$ cat src/rtl/cpu_defs.sv
// Shared definitions for the 4-bit CPU: pc_stack control encodings, opcode
// constants, subcycle indices and the one-/two-word instruction classifier.
package cpu_defs;

    typedef enum logic [1:0] {
        PC_NEXT = 2'b00,
        PC_JUMP = 2'b01,
        PC_CALL = 2'b10,
        PC_RET  = 2'b11
    } pc_control_t;

    typedef enum logic {
        SEQ_FIRST  = 1'b0,
        SEQ_SECOND = 1'b1
    } seq_state_t;

    localparam logic [3:0] OPR_JCN     = 4'b0001;
    localparam logic [3:0] OPR_FIM_SRC = 4'b0010;
    localparam logic [3:0] OPR_FIN_JIN = 4'b0011;
    localparam logic [3:0] OPR_JUN     = 4'b0100;
    localparam logic [3:0] OPR_JMS     = 4'b0101;
    localparam logic [3:0] OPR_ISZ     = 4'b0111;
    localparam logic [3:0] OPR_BBL     = 4'b1100;

    localparam logic [2:0] CYC_M1 = 3'd3;
    localparam logic [2:0] CYC_M2 = 3'd4;
    localparam logic [2:0] CYC_X2 = 3'd6;
    localparam logic [2:0] CYC_X3 = 3'd7;

    // FIM shares its opr with SRC; only the even-opa form carries a data word.
    function automatic logic is_two_word(input logic [3:0] opr, input logic [3:0] opa);
        case (opr)
            OPR_JCN, OPR_JUN, OPR_JMS, OPR_ISZ: is_two_word = 1'b1;
            OPR_FIM_SRC:                        is_two_word = ~opa[0];
            default:                            is_two_word = 1'b0;
        endcase
    endfunction

endpackage

$ cat src/rtl/jcn_cond.sv
// JCN condition evaluator: opa[3] inverts the OR of the selected flags
// (opa[2] accumulator zero, opa[1] carry, opa[0] TEST pin low).
module jcn_cond (
    input  logic [3:0] opa,
    input  logic       acc_zero,
    input  logic       carry,
    input  logic       test,
    output logic       cond
);

    logic any_hit;

    assign any_hit = (opa[2] & acc_zero) | (opa[1] & carry) | (opa[0] & ~test);
    assign cond    = opa[3] ^ any_hit;

endmodule

$ cat src/rtl/pc_sequencer.sv
// Fetch-side instruction sequencer: latches opcode/operand words from the bus
// and issues registered pc_stack commands for subcycle 7 of each cycle.
module pc_sequencer
    import cpu_defs::*;
(
    input  logic        clock,
    input  logic        reset,
    input  logic [2:0]  cycle,
    input  logic [3:0]  data,
    input  logic        test,
    input  logic        acc_zero,
    input  logic        carry,
    input  logic        isz_nonzero,
    input  logic [7:0]  pair_value,
    input  logic [3:0]  pc_page,
    output logic [1:0]  pc_control,
    output logic [11:0] target,
    output logic [3:0]  opr,
    output logic [3:0]  opa,
    output logic        second_word
);

    seq_state_t  state_q, state_d;
    logic [3:0]  opr_q, opr_d;
    logic [3:0]  opa_q, opa_d;
    logic [7:0]  operand_q, operand_d;
    pc_control_t pc_control_q, pc_control_d;
    logic [11:0] target_q, target_d;
    logic        jcn_taken;

    jcn_cond u_jcn_cond (
        .opa      (opa_q),
        .acc_zero (acc_zero),
        .carry    (carry),
        .test     (test),
        .cond     (jcn_taken)
    );

    // Conditions and pc_page are consumed only at the edge ending subcycle 6,
    // so the command is stable through subcycle 7 regardless of input changes.
    always_comb begin
        state_d      = state_q;
        opr_d        = opr_q;
        opa_d        = opa_q;
        operand_d    = operand_q;
        pc_control_d = pc_control_q;
        target_d     = target_q;
        case (cycle)
            CYC_M1: begin
                if (state_q == SEQ_FIRST) opr_d = data;
                else                      operand_d[7:4] = data;
            end
            CYC_M2: begin
                if (state_q == SEQ_FIRST) opa_d = data;
                else                      operand_d[3:0] = data;
            end
            CYC_X2: begin
                pc_control_d = PC_NEXT;
                if (state_q == SEQ_FIRST) begin
                    if (opr_q == OPR_FIN_JIN && opa_q[0]) begin
                        pc_control_d = PC_JUMP;
                        target_d     = {pc_page, pair_value};
                    end else if (opr_q == OPR_BBL) begin
                        pc_control_d = PC_RET;
                    end
                end else begin
                    case (opr_q)
                        OPR_JUN: begin
                            pc_control_d = PC_JUMP;
                            target_d     = {opa_q, operand_q};
                        end
                        OPR_JMS: begin
                            pc_control_d = PC_CALL;
                            target_d     = {opa_q, operand_q};
                        end
                        OPR_JCN: begin
                            if (jcn_taken) begin
                                pc_control_d = PC_JUMP;
                                target_d     = {pc_page, operand_q};
                            end
                        end
                        OPR_ISZ: begin
                            if (isz_nonzero) begin
                                pc_control_d = PC_JUMP;
                                target_d     = {pc_page, operand_q};
                            end
                        end
                        default: pc_control_d = PC_NEXT;
                    endcase
                end
            end
            CYC_X3: begin
                pc_control_d = PC_NEXT;
                if (state_q == SEQ_FIRST && is_two_word(opr_q, opa_q)) state_d = SEQ_SECOND;
                else                                                    state_d = SEQ_FIRST;
            end
            default: ;
        endcase
    end

    always_ff @(posedge clock) begin
        if (reset) begin
            state_q      <= SEQ_FIRST;
            opr_q        <= 4'h0;
            opa_q        <= 4'h0;
            operand_q    <= 8'h00;
            pc_control_q <= PC_NEXT;
            target_q     <= 12'h000;
        end else begin
            state_q      <= state_d;
            opr_q        <= opr_d;
            opa_q        <= opa_d;
            operand_q    <= operand_d;
            pc_control_q <= pc_control_d;
            target_q     <= target_d;
        end
    end

    assign pc_control  = pc_control_q;
    assign target      = target_q;
    assign opr         = opr_q;
    assign opa         = opa_q;
    assign second_word = (state_q == SEQ_SECOND);

endmodule
$ cat config.mk
export PLATFORM = asap7
export DESIGN_NAME = pc_sequencer
export DESIGN_NICKNAME = d
export VERILOG_FILES = /design/src/rtl/cpu_defs.sv /design/src/rtl/jcn_cond.sv /design/src/rtl/pc_sequencer.sv
export SDC_FILE = /design/constraint.sdc
export NUM_CORES = 1
export LEC_CHECK = 0
export BUFFER_PORTS_ARGS = -buffer_cell BUFx2_ASAP7_75t_R
export CORE_AREA = 1 1 8 8.2
export CORNER = TC
export CTS_CLUSTER_SIZE = 28
export DETAILED_ROUTE_END_ITERATION = 12
export DIE_AREA = 0 0 9 9.2
export GPL_TIMING_DRIVEN = 0
export PLACE_DENSITY = 0.79
export SYNTH_ARGS = -nofsm -noshare
export SYNTH_HDL_FRONTEND = slang
export SYNTH_SLANG_ARGS = --single-unit
export TNS_END_PERCENT = 50
$ cat constraint.sdc
# times in ps, capacitances in fF
create_clock -name clock -period 320 [get_ports clock]
set_input_delay 32 -clock clock [delete_from_list [all_inputs] [get_ports clock]]
set_output_delay 32 -clock clock [all_outputs]
set_load 5 [all_outputs]
==> results of run 1 <==
-- per-layer routing --
layer,vias up,global-route usage [%],wire [µm]
M7,-,0,0
M6,0,0,0
M5,0,3.61,25
M4,30,3.83,63
M3,104,13.8,221
M2,925,15.2,163
M1,784,-,-
-- area by class of cell --
| type | count | area (µm²) |
|---|---|---|
| buffer | 18 | 1.85 |
| clock buffer | 7 | 0.685 |
| fill | 281 | 18.0 |
| inverter | 28 | 1.43 |
| multi-input combinational | 124 | 12.9 |
| sequential | 31 | 9.04 |
| tap | 52 | 1.52 |
| timing repair buffer | 48 | 3.50 |
-- cell usage after synthesis --
cell	instances
XNOR2x2	1
AO31x2	1
NOR2x1	14
OR4x1	5
OA21x2	7
OA211x2	28
OR3x1	5
BUFx12f	1
AND3x1	1
BUFx4f	1
BUFx6f	4
AND5x2	1
AO21x1	15
INVx4	2
BUFx3	1
AND4x1	3
INVx2	2
NOR2x2	1
AO211x2	2
INVx3	3
AND2x2	3
AO221x1	1
INVx1	21
DFFHQNx1	31
BUFx2	11
AOI21x1	3
AO222x2	1
NAND2x1	32
-- worst min-delay path, cell delays in order --
cell and delay, ps:
BUFx2 13, BUFx2 19, AOI21x1 8
-- power by group through the flow --
| stage | registers (W) | clock network, W | logic [W] |
|---|---|---|---|
| floorplan | 0.000123 | 0 | 0.0000270 |
| global placement | 0.000124 | 0 | 0.0000377 |
| detailed placement | 0.000124 | 0 | 0.0000380 |
| CTS | 0.000119 | 0.0000738 | 0.0000383 |
| global route | 0.000119 | 0.0000768 | 0.0000398 |
| finish | 0.000119 | 0.0000731 | 0.0000382 |
-- metrics by stage --
step           area [µm²]  total power, W  worst slack (ps)  instances  utilization (%)
6_report             30.9        0.000230              25.1        308             63.2
3_3_place_gp         30.2        0.000161              26.2        300             61.7
3_5_place_dp         30.2        0.000162              26.9        300             61.7
5_1_grt              30.9        0.000235              18.2        308             63.2
2_1_floorplan        25.2        0.000150              30.3        201                -
4_1_cts              30.9        0.000231              26.2        308             63.2
-- cells by family after synthesis --
| kind of cell | synth area share (%) |
|---|---|
| xor+xnor | 0.636 |
| flops | 35.9 |
| compound gates | 26.4 |
| buf+inv | 13.0 |
| simple gates | 24.1 |
-- how the worst max path moves through the flow --
stage	to	cells past startpoint	slack, ps
after floorplan	target[10]$_SDFFE_PP0P_	7	30
after CTS	target[5]$_SDFFE_PP0P_	7	26
final	target[5]$_SDFFE_PP0P_	7	25
after detailed placement	target[9]$_SDFFE_PP0P_	7	27
after global placement	target[9]$_SDFFE_PP0P_	7	26
after global routing	target[4]$_SDFFE_PP0P_	7	18
-- sequential cells by signal, indices dropped and copies added (netlist names) --
register,count
opa,4
operand_q,8
opr,4
pc_control,2
second_word,1
target,12
-- timing repair --
| action | 4_1_cts | 5_1_grt |
|---|---|---|
| setup buffers | 0 | 0 |
| gates resized for setup | 0 | 0 |
| hold buffers | 1 | 0 |
| hold endpoints to repair | 1 | 0 |
==> flow_summary.yaml, run 1 <==
status:
  status: "complete, no violations"
sta:
  fmax_mhz: 3390
  fin_hold_ws_ps: 4.42
  tightest_slew_ps: 66.0
  finClkSkew_ps: 3.68
  rsz0062_at_grt: "no"
  fin_crit_ps: 295
  min_period_over_period_pct: 92.2
  hold_violations: 0
  slew_violations: 0
  max_slew_margin_pct: 79.4
  setup_viol_count_final: 0
  setup_tns_ps: 0
global_routing:
  grt_pass1_vias: 1784
  grt_pass1_wl_um: 762
  gr-total-overflow: 0
  track_usage_pct: 7.40
  grt_max_degree: 11
placement:
  numPortBuffers: 47
  place_hpwl_um: 365
  routabilityCongestion: 0.512
flow_run:
  drv_cap: 0
routing:
  postRouteAntennaNets: 0
  viasPerCell: 5.98
  wirelength_um: 474
  vias: 1843
  wl_per_cell_um: 1.54
  drt-initial-drc-count: 26
  drc_errors: 0
  drtPass1Iterations: 3
logic_synthesis:
  synth.area.top_cells: "DFFHQNx1 36%, OA211x2 13%, NAND2x1 11%"
  synth.avg_cell_area_um2: 0.125
  seq_area_frac_synth_pct: 35.9
  synth_nets: 226
  yosys.area.top_type_share_pct: 35.9
  synth_seq_cells: 31
  yosysWarnings: 1
  synthCells: 201
  yosys.area.top_type: "DFFHQNx1"
  synth_cell_type_count: 28
  syn_area_um2: 25.2
setup_path:
  crit_family: "compound AO/OA/AOI/OAI gates"
  path_max_fanout: 10
  crit_arrival_ps: 334
  reg2reg_slack_ps: 25
  rr_endpoint: "target[5]$_SDFFE_PP0P_"
  critPathSlowestCell: "DFFHQNx1"
  end_kind: "flip-flop"
  crit_chain: "INVx3 > AO222x2 > OA211x2 > AO211x2 > BUFx12f > NAND2x1 > OA211x2"
  reg2regPathDepth: 7
  crit_buf_inv: 2
  worstSetupStartpoint: "opa[0]$_SDFFE_PP0P_"
  max_stage_delay_ps: 82
  required_ps: 359
  reg2reg_from: "opa[0]$_SDFFE_PP0P_"
  critPathKind: "flip-flop to flip-flop"
  setup.worst_path.start_class: "flip-flop"
  crit_path_frequent_cell: "OA211x2"
layout:
  area_growth_pct: 22.6
  mostFrequentLayoutCells: "64 x BUFx2, 32 x NAND2x1, 31 x DFFHQNx1"
  antenna_cells: 0
  drive_gt1_share_pct: 48.8
  layout_commonest_cell: "BUFx2"
  final_nets: 281
die:
  chipHeight_um: 9.20
  row_count: 26
  ioPinCount: 48
  start_util_pct: 51.6
  coreArea_um2: 48.9
  dieArea_um2: 82.8
  die_w_um: 9
pwr:
  irDropWorstVdd_mv: 2.02
  p_leak_nw: 30.6
  intPower_w: 0.000169
  p_sw_w: 0.0000603
  power.density_nw_per_um2: 7430
  combinationalPowerShare_pct: 16.6
  power_frac_seq_pct: 51.6
  clockPowerShare_pct: 31.8
  swShare_pct: 26.2
clock_tree:
  cts.sinks: 31
  clk-insertion-delay-late_ps: 50
  htreeDepth: 2
  cts_made_buffers: 5
  clockBufferDepth: 2
  path_clk_slew_ps: 29
  tritoncts: "done"
  cts_root_buffer: "BUFx2"
worst_hold_path:
  holdPathStages: 3
  hp-class: "primary input to flip-flop"
  holdPathEnd: "pc_control[1]$_SDFFE_PP0P_"
  hold_start: "reset"
No activity file was read; power rests on OpenSTA's default activity.
==> inputs of run 2 (changes only) <==
--- a/config.mk
+++ b/config.mk
@@ -6,11 +6,11 @@
 export NUM_CORES = 1
 export LEC_CHECK = 0
 export BUFFER_PORTS_ARGS = -buffer_cell BUFx2_ASAP7_75t_R
-export CORE_AREA = 1 1 8 8.2
+export CORE_AREA = 1.2 1.2 8.2 8.4
 export CORNER = TC
 export CTS_CLUSTER_SIZE = 28
 export DETAILED_ROUTE_END_ITERATION = 12
-export DIE_AREA = 0 0 9 9.2
+export DIE_AREA = 0 0 9.4 9.6
 export GPL_TIMING_DRIVEN = 0
 export PLACE_DENSITY = 0.79
 export SYNTH_ARGS = -nofsm -noshare
==> run 2 against run 1 <==
Critical endpoint unchanged. Wire length rose by 3.4%. Die area rose by 9.0%. Largest power group unchanged. Worst hold slack got worse by 0.83 ps.
==> flow_summary.yaml, run 2 (synthesis results as in run 1) <==
pwr:
  clockPowerShare_pct: 31.9
  combinationalPowerShare_pct: 16.6
  intPower_w: 0.000169
  swShare_pct: 26.4
  p_leak_nw: 30.6
  irDropWorstVdd_mv: 1.75
  power_frac_seq_pct: 51.5
  p_sw_w: 0.0000607
  power.density_nw_per_um2: 7450
sta:
  slew_violations: 0
  min_period_over_period_pct: 93.9
  fin_ws_ps: 19.4
  setup_viol_count_final: 0
  max_slew_margin_pct: 78.1
  finClkSkew_ps: 4.30
  fmax_mhz: 3330
  hold_violations: 0
  setup_tns_ps: 0
  rsz0062_at_grt: "no"
  tightest_slew_ps: 70.0
  fin_crit_ps: 301
die:
  row_count: 26
  chipHeight_um: 9.60
  dieArea_um2: 90.2
  start_util_pct: 52.0
  ioPinCount: 48
  die_w_um: 9.40
  coreArea_um2: 48.5
routing:
  postRouteAntennaNets: 0
  drtPass1Iterations: 3
  viasPerCell: 6.15
  wirelength_um: 490
  drc_errors: 0
  vias: 1895
  wl_per_cell_um: 1.59
  drt-initial-drc-count: 56
layout:
  area_growth_pct: 22.6
  largest_reg_flops: 12
  final_cell_area_um2: 30.9
  layout_commonest_cell: "BUFx2"
  drive_gt1_share_pct: 48.8
  nFillCells: 283
  antenna_cells: 0
  final_core_util_pct: 63.7
  mostFrequentLayoutCells: "64 x BUFx2, 32 x NAND2x1, 31 x DFFHQNx1"
  final_nets: 281
clock_tree:
  htreeDepth: 2
  tritoncts: "done"
  cts_made_buffers: 5
  cts-resized-gates: 0
  clockBufferDepth: 2
  clk-insertion-delay-late_ps: 51
  cts.sinks: 31
  path_clk_slew_ps: 30
  cts_root_buffer: "BUFx2"
setup_path:
  required_ps: 359
  worstSetupStartpoint: "opa[0]$_SDFFE_PP0P_"
  crit_buf_inv: 2
  critPathSlowestCell: "DFFHQNx1"
  crit_family: "compound AO/OA/AOI/OAI gates"
  crit_chain: "INVx3 > AO222x2 > OA211x2 > AO211x2 > BUFx12f > NAND2x1 > OA211x2"
  reg2reg_from: "opa[0]$_SDFFE_PP0P_"
  reg2reg_slack_ps: 19
  max_stage_delay_ps: 84
  reg2regPathDepth: 7
  critPathKind: "flip-flop to flip-flop"
  crit_end: "target[5]$_SDFFE_PP0P_"
  setup.worst_path.start_class: "flip-flop"
  end_kind: "flip-flop"
  rr_endpoint: "target[5]$_SDFFE_PP0P_"
  crit_path_frequent_cell: "OA211x2"
  path_max_fanout: 10
  crit_arrival_ps: 339
  cp.depth: 7
status:
  status: "complete, no violations"
placement:
  routabilityCongestion: 0.484
  preCtsSetupSlack_ps: 21.4
  dpl_cell_area_um2: 30.2
  numPortBuffers: 47
  place_hpwl_um: 381
worst_hold_path:
  hold_start: "reset"
  hp-class: "primary input to flip-flop"
global_routing:
  grt_pass1_wl_um: 794
  gr-total-overflow: 0
  track_usage_pct: 6.89
  grt_pass1_vias: 1813
  grt_max_degree: 11
flow_run:
  drv_cap: 0
## run 2: cell counts in the layout (fill, tap and decap cells not counted)
Identical to the previous run, type by type.
## run 2: timing repair
action,CTS,global route
setup buffers,0,0
endpoints found under the hold margin,1,0
hold buffers,1,0
## run 2: tightest hold or removal path: cells and delay by family
family | cells | cell delay, ps
buf+inv | 2 | 31
compound gates | 1 | 8
## run 2: area by class of cell
type	count	area, µm²	area share (%)
clock buffer	7	0.685	2.22
inverter	28	1.43	4.62
tap	52	1.52	4.91
sequential	31	9.04	29.2
multi-input combinational	124	12.9	41.7
buffer	18	1.85	5.99
timing repair buffer	48	3.50	11.3
## run 2: worst min-delay path by stage
stage / end / slack, ps / cells after the start
2_1_floorplan: pc_control[1]$_SDFFE_PP0P_ / 27 / 1
3_3_place_gp: pc_control[1]$_SDFFE_PP0P_ / 47 / 2
3_5_place_dp: pc_control[1]$_SDFFE_PP0P_ / 47 / 2
4_1_cts: pc_control[1]$_SDFFE_PP0P_ / 3 / 3
5_1_grt: pc_control[1]$_SDFFE_PP0P_ / 2 / 3
6_report: pc_control[1]$_SDFFE_PP0P_ / 4 / 3
## run 2: per-stage QoR
| step | hold WS (ps) | total power (W) | instances |
|---|---|---|---|
| 6_report | 3.60 | 0.000230 | 308 |
| 5_1_grt | 2.38 | 0.000236 | 308 |
| 4_1_cts | 3.17 | 0.000231 | 308 |
| 3_5_place_dp | 47.2 | 0.000162 | 300 |
| 3_3_place_gp | 46.9 | 0.000161 | 300 |
| 2_1_floorplan | 26.7 | 0.000150 | 201 |
## run 2: metal layers
metal / track usage [%] / wire length, µm / vias up
M1: - / - / 784
M2: 14.7 / 192 / 982
M3: 13.3 / 227 / 104
M4: 3.27 / 46 / 25
M5: 2.32 / 24 / 0
M6: 0 / 0 / 0
M7: 0 / 0 / -
## run 2: power groups by stage
stage               Combinational [W]  Sequential [W]   Clock, W
floorplan                   0.0000270        0.000123          0
global placement            0.0000377        0.000124          0
detailed placement          0.0000381        0.000124          0
CTS                         0.0000384        0.000119  0.0000736
global route                0.0000401        0.000119  0.0000775
finish                      0.0000382        0.000119  0.0000734
==> inputs of run 3 (changes only) <==
--- a/config.mk
+++ b/config.mk
@@ -5,6 +5,7 @@
 export SDC_FILE = /design/constraint.sdc
 export NUM_CORES = 1
 export LEC_CHECK = 0
+export ABC_AREA = 0
 export BUFFER_PORTS_ARGS = -buffer_cell BUFx2_ASAP7_75t_R
 export CORE_AREA = 1.2 1.2 8.2 8.4
 export CORNER = TC
@@ -12,7 +13,7 @@
 export DETAILED_ROUTE_END_ITERATION = 12
 export DIE_AREA = 0 0 9.4 9.6
 export GPL_TIMING_DRIVEN = 0
-export PLACE_DENSITY = 0.79
+export PLACE_DENSITY = 0.83
 export SYNTH_ARGS = -nofsm -noshare
 export SYNTH_HDL_FRONTEND = slang
 export SYNTH_SLANG_ARGS = --single-unit
==> constraint.sdc (replaced) <==
# times in ps, capacitances in fF
create_clock -name clock -period 320 [get_ports clock]
set_input_delay 64 -clock clock [delete_from_list [all_inputs] [get_ports clock]]
set_output_delay 64 -clock clock [all_outputs]
set_load 5 [all_outputs]
==> run 3 against run 2 <==
Wire length down 3.5%. Clock skew up 0.18 ps. Clock power down 1%. Utilization down 0.15 points. Design area down 0.24%. Fmax up 1.5%. Sequential power about the same. Sequential share of layout area up 0.069 points. First-iteration DRC count up 29%. Combinational power about the same. Worst hold slack better by 16 ps. Largest power group unchanged.
==> flow_summary.yaml, run 3 (synthesis results as in run 1) <==
global_routing:
  grt_pass1_vias: 1785
  track_usage_pct: 6.92
  gr-total-overflow: 0
  grt_pass1_wl_um: 782
  grt_max_degree: 11
routing:
  vias: 1862
  drt-initial-drc-count: 72
  viasPerCell: 6.07
  postRouteAntennaNets: 0
  drtPass1Iterations: 4
  wirelength_um: 473
  drc_errors: 0
  wl_per_cell_um: 1.54
layout:
  largest_reg_flops: 12
  stdcell_count: 307
  area_growth_pct: 22.3
  layout_commonest_cell: "BUFx2"
  nFillCells: 274
  final_cell_area_um2: 30.8
  multi_input_area_um2: 12.9
  regArea_um2: 9.04
  antenna_cells: 0
  mostFrequentLayoutCells: "63 x BUFx2, 32 x NAND2x1, 31 x DFFHQNx1"
  final_nets: 280
  drive_gt1_share_pct: 48.6
setup_path:
  critPathKind: "flip-flop to flip-flop"
  critPathSlowestCell: "DFFHQNx1"
  end_kind: "flip-flop"
  max_stage_delay_ps: 83
  crit_buf_inv: 2
  required_ps: 359
  path_max_fanout: 10
  crit_family: "compound AO/OA/AOI/OAI gates"
  crit_path_frequent_cell: "OA211x2"
  crit_arrival_ps: 335
  setup.worst_path.start_class: "flip-flop"
  crit_chain: "INVx3 > AO222x2 > OA211x2 > AO211x2 > BUFx12f > NAND2x1 > OA211x2"
pwr:
  p_leak_nw: 30.5
  finalPower_w: 0.000229
  irDropWorstVdd_mv: 1.75
  power.density_nw_per_um2: 7420
placement:
  routabilityCongestion: 0.486
  dp_cells: 300
  dpl_cell_area_um2: 30.2
  numPortBuffers: 47
  place_hpwl_um: 372
sta:
  min_period_over_period_pct: 92.5
  rsz0062_at_grt: "no"
  finClkSkew_ps: 4.48
  tightest_slew_ps: 67.6
  fin_crit_ps: 296
  slew_violations: 0
  fmax_mhz: 3380
  setup_viol_count_final: 0
  max_slew_margin_pct: 78.9
  hold_violations: 0
  setup_tns_ps: 0
flow_run:
  drv_cap: 0
die:
  dieArea_um2: 90.2
  ioPinCount: 48
  coreArea_um2: 48.5
  die_w_um: 9.40
  row_count: 26
  start_util_pct: 52.0
  chipHeight_um: 9.60
clock_tree:
  htreeDepth: 2
  path_clk_slew_ps: 29
  clockBufferDepth: 2
  cts_setup_buffers: 0
  cts.sinks: 31
  cts-resized-gates: 0
  postCtsHoldBufs: 0
  cts_made_buffers: 5
  cts_root_buffer: "BUFx2"
  tritoncts: "done"
  clk-insertion-delay-late_ps: 51
worst_hold_path:
  hp-class: "primary input to flip-flop"
status:
  status: "complete, no violations"
[run 3: final cells by class]
cell class | instances | area share (%)
plain buffers | 18 | 6.00
clock buffers | 7 | 2.22
inverters | 28 | 4.63
multi-input cells | 124 | 41.8
flip-flops and latches | 31 | 29.3
well taps | 52 | 4.92
repair buffers | 47 | 11.1
[run 3: metrics by stage]
stage / hold WS [ps] / setup slack [ps] / utilization [%]
floorplan: 58.7 / 30.3 / -
global placement: 78.4 / 21.3 / 62.1
detailed placement: 78.6 / 22.4 / 62.1
CTS: 19.0 / 25.0 / 63.6
global route: 16.9 / 15.1 / 63.6
finish: 19.7 / 23.9 / 63.6
[run 3: final timing paths]
path	startpoint	endpoint	slack, ps	cells after the start
setup / recovery	opa[0]$_SDFFE_PP0P_	target[5]$_SDFFE_PP0P_	24	7
hold / removal	reset	pc_control[1]$_SDFFE_PP0P_	20	2
setup reg to reg	opa[0]$_SDFFE_PP0P_	target[5]$_SDFFE_PP0P_	24	7
hold reg to reg	pc_control[1]$_SDFFE_PP0P_	pc_control[1]$_SDFFE_PP0P_	78	4
[run 3: report_power, final]
| group | switching (W) | internal, W |
|---|---|---|
| combinational | 0.0000200 | 0.0000179 |
| clock | 0.0000379 | 0.0000346 |
| sequential | 0.00000179 | 0.000117 |
[run 3: routing by layer]
metal / track usage [%] / wire (µm) / vias up
M7: 0 / 0 / -
M6: 0 / 0 / 0
M5: 2.46 / 25 / 0
M4: 3.17 / 49 / 31
M3: 13.4 / 218 / 110
M2: 14.8 / 179 / 939
M1: - / - / 782
